===== config.mk =====
export PLATFORM = ihp-sg13g2
export DESIGN_NAME = nios_base_sysid_timeout
export DESIGN_NICKNAME = d
export VERILOG_FILES = /design/src/rtl/nios_base_sysid_timeout.sv
export SDC_FILE = /design/constraint.sdc
export NUM_CORES = 1
export LEC_CHECK = 0
export BUFFER_PORTS_ARGS = -buffer_cell sg13g2_buf_4
export CAP_MARGIN = 10
export CORE_AREA = 25 25 88 91
export DETAILED_ROUTE_END_ITERATION = 8
export DIE_AREA = 0 0 113 116
export GPL_TIMING_DRIVEN = 1
export SYNTH_ARGS = -nofsm -noshare
export SYNTH_HDL_FRONTEND = slang
export SYNTH_SLANG_ARGS = --single-unit

===== constraint.sdc =====
create_clock -name clock -period 1 [get_ports clock]
set_input_delay 0.2 -clock clock [delete_from_list [all_inputs] [get_ports clock]]
set_output_delay 0.2 -clock clock [all_outputs]
set_load 0.02 [all_outputs]

===== src/rtl/nios_base_sysid_timeout.sv =====
// Per-transaction cycle counter with synchronous clear.
// Ports: clock, reset_n, clr_i, en_i in; expire_o out.
module nios_base_sysid_timeout #(
   parameter int unsigned LIMIT = 255
) (
   input  logic clock,
   input  logic reset_n,
   input  logic clr_i,
   input  logic en_i,
   output logic expire_o
);

   localparam int unsigned CW = $clog2(LIMIT + 1);
   localparam logic [CW-1:0] LAST = CW'(LIMIT - 1);

   logic [CW-1:0] cnt_q;
   logic [CW-1:0] cnt_d;

   // Saturates at LAST: an expiry is acted on the same
   // cycle, so the count never needs to go further.
   always_comb begin
      cnt_d = cnt_q;
      if (clr_i)
         cnt_d = '0;
      else if (en_i && cnt_q != LAST)
         cnt_d = cnt_q + 1'b1;
   end

   always_ff @(posedge clock) begin
      if (!reset_n)
         cnt_q <= '0;
      else
         cnt_q <= cnt_d;
   end

   // High during the LIMIT-th counted cycle of a transaction.
   assign expire_o = en_i && (cnt_q == LAST);

endmodule


=== Yosys cells after proc, flatten, opt, wreduce, memory -nomap -nowiden ===
Index checks and enable logic that the tools add are counted.

* Bits of input ports: 4
* Output and inout port bits: 1
* Logic and storage cells: 8
* Bits in registers: 8

* Bitwise gates (word level): 1
* Add/sub/neg operators: 1
* Equal/unequal tests: 2
* Reduce and logical (&&, ||, !) cells: 3

{| class="wikitable"
|+ Operators with widths
! operator !! count
|-
| $add A8 B1 Y8 const B || 1
|-
| $eq A8 B8 Y1 const B || 1
|-
| $ne A8 B8 Y1 const B || 1
|-
| $logic_and A1 B1 Y1 || 2
|-
| $reduce_or A2 Y1 || 1
|-
| $not A1 Y1 || 1
|}

=== Depth between registers and ports, before layout ===
Gate-level depths: netlist of the first run.

* Depth in word-level cells: 2
* Mapped depth: 3

=== Least setup slack after synthesis of the first run ===
Ideal clock, no wire load.

* Path kind: reg2out
* From: register cnt_q[3]
* To: output port expire_o
* Data arrival time: 0.726 ns
* Required time: 0.800 ns
* Stages on the path, launching flop included: 3
* Setup slack: 0.074 ns
* Cell sequence: dfrbpq_1 > nand3_1 > nor4_1

* Longest elaborated chain between the ends: 2

{| class="wikitable"
|+ Ends and longest elaborated chain
! element !! RTL line !! text
|-
| start, declared || 16 || <nowiki>logic [CW-1:0] cnt_q;</nowiki>
|-
| start signal, assigned || 33 || <nowiki>cnt_q <= cnt_d;</nowiki>
|-
| $eq A8 B8 Y1 || 37 || <nowiki>assign expire_o = en_i && (cnt_q == LAST);</nowiki>
|-
| $logic_and A1 B1 Y1 || 37 ||
|-
| end, declared || 10 || <nowiki>output logic expire_o</nowiki>
|}

No other way between the ends.

=== Final worst setup path of the first run ===
Ends and elaborated chain as after synthesis.

==> summary.md, run 1 <==
| Metric | Value |
|---|---|
| Max_slew headroom | 0.937 |
| Critical path class | reg2out |
| Hold Vio Cnt, Final | 0 |
| Final wirelength | 1.06 mm |
| N_diodes | 0 |
| Yosys top cell by area | dfrbpq_1 |
| Largest family of logic cells by synthesized area | simple AND/OR/NAND/NOR gates |
| Clock root cell | buf_2 |
| Grt ovf | 0 |
| Hold buffer count at CTS | 0 |
| Die ar. | 13100 µm² |
| Drt wl/cell | 16.7 µm |
| Die W | 113 µm |
| Fmax | 1000 MHz |
| Critical Path Fanout Max | 5 |
| Max Slew Vio Count | 0 |
| FF+latch count, synth | 8 |
| Number of global-route vias before repair | 345 |
| Synth cell types | 20 |
| Crit. End Element | output pin |
| Slew at the pin closest to its max-slew limit | 0.159 ns |
| Initial core utilization | 0.186 |
| Worst vdd ir | 1.95 mV |
| Worst Hold Class | in2reg |
| Via Count | 327 |
| Setup violators final | 0 |
| Post-layout util | 0.233 |
| Row Count | 17 |
| Top Registers | cnt_q: 8 flops |
| Post-Syn Instances | 44 |
| Top-count cell post-synth | dfrbpq_1 |
| Clock sinks | 8 |
| Final Total Pwr | 578 µW |
| Synth warn | 1 |
| Largest cells by area after synthesis | dfrbpq_1 52%, a21oi_1 4.9%, nand3_1 4.9% |
| Maximum clock path buffer count | 2 |
| Number of max-fanout violations in the final report | 0 |
| Synthesis-to-finish area growth | 25.0% |
| IO Port Bufs | 4 |
| Final setup skew | 0.000885 ns |
| CTS tree | done |
| Total Routing Usage GR | 0.0135 |
| Top-level port count | 5 |
| Max-cap violations | 0 |
| Post-synthesis simple-gate area fraction | 0.260 |
| GP Congestion | 0.461 |
| Final WS setup | 0.00359 ns |
| Cell area after synthesis | 748 µm² |
| Tapcells | 0 |
| Cts bufs inserted | 3 |
| Post-synthesis xor/xnor area fraction | 0.0583 |
| Clock transition at path regs | 0.04 ns |
| First-pass GRT wire length | 1.86 mm |
| DP HPWL | 833 µm |
| Core area | 4010 µm² |
| Slowest cell on crit path | dfrbpq_1 |
| Die height | 116 µm |
| CTS H-tree depth | 1 |
| Compound-Gate Fraction of Synth Area | 0.102 |
| Cell Pwr Density | 619 nW/µm² |
| DRC | 0 |
| Via/cell ratio | 5.19 |
| Initial DRC count | 46 |
| List of most frequent post-synthesis cells | 8 x dfrbpq_1, 5 x nor2_1, 4 x a21oi_1, 4 x nand3_1 |
| Pin count of the biggest net entering global routing | 8 |
| Ratio of cells with drive above 1 in the final layout | 0.175 |
| Clock latency on the worst-skew pair | 0.15 ns |
| ANT nets after route | 0 |
| # nets final | 69 |
| RSZ-0062 raised after global routing | true |
| Synth top area share | 0.524 |
| Synthesized area per cell | 17.0 µm² |
| Storage cell area | 396 µm² |
| CP Data Required Time | 0.80 ns |
| Fillers | 286 |
| CP Launch Type | flip-flop |
| Status | complete, no violations |
| Initial antenna violation count | 0 |
| Top_reg_cell synth | dfrbpq_1 |
| Final period utilization | 0.996 |
| Multi-input logic area | 343 µm² |
| Crit-path cells | nand3_1 -> nor4_2 -> buf_4 |
| Delay of the slowest critical-path stage | 0.23 ns |
| Top reg by flops | cnt_q |
| Register area share after synthesis | 0.524 |
| Pre-CTS WS | 0.0827 ns |
| First-pass DRT Iterations | 2 |
| Tmin final | 0.996 ns |
| Leak pwr | 0.193 µW |
| CP arrival | 0.80 ns |
| Number of flip-flops in the largest register | 8 |
| Multiplexer share of the synthesized area | 0.0243 |
final cells by class:
class                           instances  area share
Sequential cell                         8       0.423
Multi-Input combinational cell         32       0.367
Timing Repair Buffer                    9       0.101
Tie cell                                8      0.0621
Clock buffer                            3      0.0291
Inverter                                3      0.0175
cells by family (layout without fill, tap and decap cells):
family                 after synthesis  count (layout)
multiplexers                         1               1
AND/OR/NAND/NOR                     20              20
AO/OA/AOI/OAI                        8               8
flip-flops                           8               8
XOR/XNOR                             3               3
buffers and inverters                3              15
other                                1               8
per-stage QoR:
stage	instance area (µm²)	setup TNS (ns)	cells	hold WS, ns
2_1_floorplan	798	0	51	0.310
3_3_place_gp	878	0	58	0.335
3_5_place_dp	878	0	58	0.339
4_1_cts	927	-0.0136	62	0.290
5_1_grt	934	-0.0758	63	0.296
6_report	934	0	63	0.292
what timing repair did:
item | CTS | global route
pin swaps | 2 | 1
setup buffers | 1 | 1
endpoints found under the setup margin | 1 | 1
endpoints found under the hold margin | 0 | 0
cloned | 0 | 0
gates resized for setup | 3 | 0
path summary, 6_finish.rpt:
check / cells past startpoint / start / slack [ns] / to
setup / recovery: 3 / cnt_q[3] / 0.004 / expire_o
hold / removal: 3 / reset_n / 0.29 / cnt_q[5]
setup reg to reg: 3 / cnt_q[0] / 0.09 / cnt_q[6]
hold reg to reg: 2 / cnt_q[5] / 0.33 / cnt_q[5]
where the power goes:
group | switching, µW | internal, µW
registers | 2.16 | 435
clock network | 61.2 | 59.1
logic | 11.5 | 9.36
cells in the final DEF (no fill, tap or decap), drive strengths merged, types with 3 or more instances in the layout:
master / Yosys / layout
dfrbpq: 8 / 8
nor2: 5 / 5
tiehi: 1 / 8
inv: 3 / 3
buf: 0 / 12
o21ai: 3 / 3
nand3: 4 / 4
a21oi: 4 / 4
critical path: cells and delay by family, from the launching register on:
kind	cells	cell delay (ns)
buffers and inverters	1	0.14
DFF	1	0.23
and+or+nand+nor	2	0.28
layer usage:
layer   up-vias  wire length (µm)  GRT usage
Metal5        -                 0          0
Metal4        0                 7          0
Metal3        2               486     0.0252
Metal2      133               560     0.0292
Metal1      192                 -          -
No activity file was read; power rests on OpenSTA's default activity.
==> run 2, diff against run 1 <==
Settings changed: CTS_BUF_LIST set to sg13g2_buf_4.
==> summary.md, run 2 (synthesis gave the netlist of run 1 again) <==
| Metric | Value |
|---|---|
| Clock sinks | 8 |
| CP arrival | 0.80 ns |
| Most common cell after layout, fill and taps aside | tiehi |
| Max-cap violations | 0 |
| Grt ovf | 0 |
| Clock transition at path regs | 0.03 ns |
| Pin count of the biggest net entering global routing | 8 |
| Maximum clock path buffer count | 2 |
| Top-level port count | 5 |
| Clock latency on the worst-skew pair | 0.16 ns |
| DP HPWL | 833 µm |
| Leak pwr | 0.193 µW |
| Initial DRC count | 35 |
| Via/cell ratio | 5.33 |
| Worst Hold Class | in2reg |
| Worst vdd ir | 1.46 mV |
| Fillers | 284 |
| Cells after DPL | 58 |
| Die height | 116 µm |
| Initial antenna violation count | 0 |
| Non-Filler Instances | 63 |
| Max_slew headroom | 0.937 |
| Cts bufs inserted | 3 |
| Top reg by flops | cnt_q |
| GP Congestion | 0.461 |
| Final wirelength | 1.04 mm |
| CP Launch Type | flip-flop |
| Die ar. | 13100 µm² |
| RSZ-0062 raised after global routing | true |
| # nets final | 69 |
| DRC | 0 |
| First-pass DRT Iterations | 3 |
| Most frequent cells in the layout | 8 x tiehi, 7 x buf_4, 6 x dfrbpq_1 |
| Crit. End Element | output pin |
| N_diodes | 0 |
| CP Data Required Time | 0.80 ns |
| Total Routing Usage GR | 0.0135 |
| Number of flip-flops in the largest register | 8 |
| Number of max-fanout violations in the final report | 0 |
| CTS H-tree depth | 1 |
| Multi-input logic area | 343 µm² |
| Tapcells | 0 |
| IO Port Bufs | 4 |
| Hold buffer count at CTS | 0 |
| Initial core utilization | 0.186 |
| Synthesis-to-finish area growth | 27.2% |
| Hold Vio Cnt, Final | 0 |
| Slew at the pin closest to its max-slew limit | 0.157 ns |
| Violations in the final reports | negative setup slack |
| Metal3 WL | 489 µm |
| Cell Pwr Density | 665 nW/µm² |
| Top Registers | cnt_q: 8 flops |
| Drt wl/cell | 16.5 µm |
| Tmin final | 1.00 ns |
| Status | finished with violations |
| Final setup skew | 0.000667 ns |
| Setup_tns | -0.00364 ns |
| Metal2 wire length | 543 µm |
| CTS tree | done |
| Ratio of cells with drive above 1 in the final layout | 0.175 |
| ANT nets after route | 0 |
| Clock root cell | buf_4 |
| Die W | 113 µm |
| Critical Path Fanout Max | 5 |
| Setup violators final | 1 |
| Final period utilization | 1.00 |
| Storage cell area | 396 µm² |
| Number of global-route vias before repair | 345 |
| Via Count | 336 |
| Row Count | 17 |
| Final WS setup | -0.00364 ns |
| Critical path class | reg2out |
| Fmax | 996 MHz |
| Max Slew Vio Count | 0 |
| Metal4 WL | 7 µm |
| First-pass GRT wire length | 1.86 mm |
| Core area | 4010 µm² |
-- run 2: where the power goes --
part | internal (µW) | total, µW | switching (µW)
logic | 9.36 | 20.9 | 11.6
clock network | 109 | 173 | 63.6
registers | 436 | 438 | 2.11
total | 555 | 632 | 77.3
-- run 2: what timing repair did --
action,4_1_cts,5_1_grt
setup buffers,1,1
gates cloned,0,0
setup endpoints to repair,1,1
pin swaps,2,1
gates resized for setup,3,0
-- run 2: worst max-delay path, stage by stage, from the launching register on --
cell and delay (ns):
dfrbpq_1 0.23, nand3_1 0.14, nor4_2 0.14, buf_4 0.14
-- run 2: final cells by class --
class / instances / share of cell area
Clock buffer: 3 / 0.0458
Tie cell: 8 / 0.0611
Multi-Input combinational cell: 32 / 0.361
Sequential cell: 8 / 0.416
Timing Repair Buffer: 9 / 0.0992
Inverter: 3 / 0.0172
-- run 2: worst paths after layout --
path	startpoint	endpoint	slack, ns	cells past startpoint
worst min register to register	cnt_q[5]	cnt_q[5]	0.33	2
worst max-delay path	cnt_q[3]	expire_o	-0.004	3
worst max register to register	cnt_q[0]	cnt_q[6]	0.09	3
worst min-delay path	reset_n	cnt_q[5]	0.28	3
-- run 2: per-stage QoR --
step / power [µW] / area, µm² / hold slack [ns] / utilization / setup WS, ns
6_report: 632 / 951 / 0.281 / 0.237 / -0.00364
5_1_grt: 659 / 951 / 0.298 / 0.237 / -0.0752
4_1_cts: 640 / 943 / 0.283 / 0.235 / -0.0170
3_5_place_dp: 462 / 878 / 0.339 / 0.219 / 0.0827
3_3_place_gp: 462 / 878 / 0.335 / 0.219 / 0.0940
2_1_floorplan: 452 / 798 / 0.310 / - / 0.0736
-- run 2: layer usage --
metal   GRT usage  share of wire  up-vias
Metal1          -              -      194
Metal2     0.0292           0.52      140
Metal3     0.0252           0.47        2
Metal4          0         0.0067        0
Metal5          0              0        -
==> run 3, diff against run 2 <==
Clock period 1 ns to 1.16 ns, I/O delays scaled along.
==> summary.md, run 3 (synthesis gave the netlist of run 1 again) <==
| Metric | Value |
|---|---|
| Max-cap violations | 0 |
| Ratio of cells with drive above 1 in the final layout | 0.148 |
| Drt wl/cell | 19.0 µm |
| Core area | 4010 µm² |
| Via Count | 347 |
| Status | complete, no violations |
| CTS H-tree depth | 1 |
| CP arrival | 0.84 ns |
| Top-level port count | 5 |
| N_diodes | 0 |
| Final setup skew | 0.00401 ns |
| Grt ovf | 0 |
| Initial antenna violation count | 0 |
| Pre-CTS WS | 0.218 ns |
| Final period utilization | 0.923 |
| Storage cell area | 392 µm² |
| GP Congestion | 0.461 |
| Die ar. | 13100 µm² |
| Hold path startpoint | reset_n |
| Die height | 116 µm |
| Number of flip-flops in the largest register | 8 |
| Die W | 113 µm |
| Worst reg2reg startpoint | cnt_q[0] |
| DP HPWL | 920 µm |
| ANT nets after route | 0 |
| Leak pwr | 0.194 µW |
| Max_slew headroom | 0.936 |
| Row Count | 17 |
| Synthesis-to-finish area growth | 24.8% |
| Clock sinks | 8 |
| Crit. End Element | output pin |
| Critical path class | reg2out |
| CTS tree | done |
| Tmin final | 1.07 ns |
| Clock root cell | buf_4 |
| # nets final | 67 |
| Slew at the pin closest to its max-slew limit | 0.161 ns |
| Worst vdd ir | 2.31 mV |
| Via/cell ratio | 5.69 |
| Fmax | 934 MHz |
| Final wirelength | 1.16 mm |
| Final WS setup | 0.0890 ns |
| Critical Path Fanout Max | 5 |
| Cell Pwr Density | 592 nW/µm² |
| Setup violators final | 0 |
| Fillers | 290 |
| CP Launch Type | flip-flop |
| DRC | 0 |
| Initial DRC count | 28 |
| CP Data Required Time | 0.93 ns |
| Top Registers | cnt_q: 8 flops |
| Number of max-fanout violations in the final report | 0 |
| Maximum clock path buffer count | 2 |
| Hold WS | 0.311 ns |
| First-pass DRT Iterations | 4 |
| Clock latency on the worst-skew pair | 0.16 ns |
| Total Routing Usage GR | 0.0142 |
| Worst Hold Class | in2reg |
| Hold Vio Cnt, Final | 0 |
| Clock transition at path regs | 0.04 ns |
| Number of global-route vias before repair | 318 |
| Setup_tns | 0 ns |
| RSZ-0062 raised after global routing | false |
| Initial core utilization | 0.186 |
| Crit path from | cnt_q[3] |
| Multi-input logic area | 343 µm² |
| Top reg by flops | cnt_q |
| IO Port Bufs | 4 |
| Most frequent cells in the layout | 8 x dfrbpq_1, 8 x tiehi, 7 x buf_4 |
| Pin count of the biggest net entering global routing | 8 |
| Cts bufs inserted | 3 |
| Tapcells | 0 |
| Max Slew Vio Count | 0 |
| First-pass GRT wire length | 1.88 mm |
-- run 3: cell count changes in the layout (fill, tap and decap cells not counted), sizes merged --
cell and change:
buf -2
-- run 3: worst paths after layout --
path | end | slack (ns) | cells after the start
min reg2reg | cnt_q[5] | 0.36 | 2
min | cnt_q[4] | 0.31 | 3
max reg2reg | cnt_q[6] | 0.25 | 3
max | expire_o | 0.09 | 3
-- run 3: where the power goes --
group | switching [µW] | internal (µW)
Clock | 61.0 | 94.5
Sequential | 2.04 | 375
Combinational | 10.6 | 8.08
Total | 73.7 | 478
-- run 3: cell type report --
class	count	share of cell area
Sequential cell	8	0.420
Multi-Input combinational cell	32	0.368
Timing Repair Buffer	7	0.0856
Tie cell	8	0.0623
Clock buffer	3	0.0467
Inverter	3	0.0175
-- run 3: through the flow --
stage | util | instances | cell area [µm²] | total power (µW)
finish | 0.233 | 61 | 933 | 552
floorplan | - | 51 | 798 | 389
CTS | 0.231 | 60 | 925 | 557
global placement | 0.217 | 57 | 871 | 398
global route | 0.233 | 61 | 933 | 576
detailed placement | 0.217 | 57 | 871 | 399
-- run 3: routing by layer --
| metal | global-route usage | vias up | wire, µm |
|---|---|---|---|
| Metal1 | - | 189 | - |
| Metal2 | 0.0362 | 150 | 628 |
| Metal3 | 0.0218 | 8 | 491 |
| Metal4 | 0 | 0 | 39 |
| Metal5 | 0 | - | 0 |
-- run 3: repair_timing --
| action | in CTS | in global routing |
|---|---|---|
| setup buffers | 0 | 1 |
| hold buffers | 0 | 0 |
| pin swaps | 0 | 1 |
| setup endpoints to repair | 1 | 1 |
| gates resized for setup | 1 | 0 |
-- run 3: worst max-delay path, stage by stage, from the launching register on --
cell and delay [ns]:
dfrbpq_1 0.23, nand3_1 0.15, nor4_2 0.16, buf_4 0.15
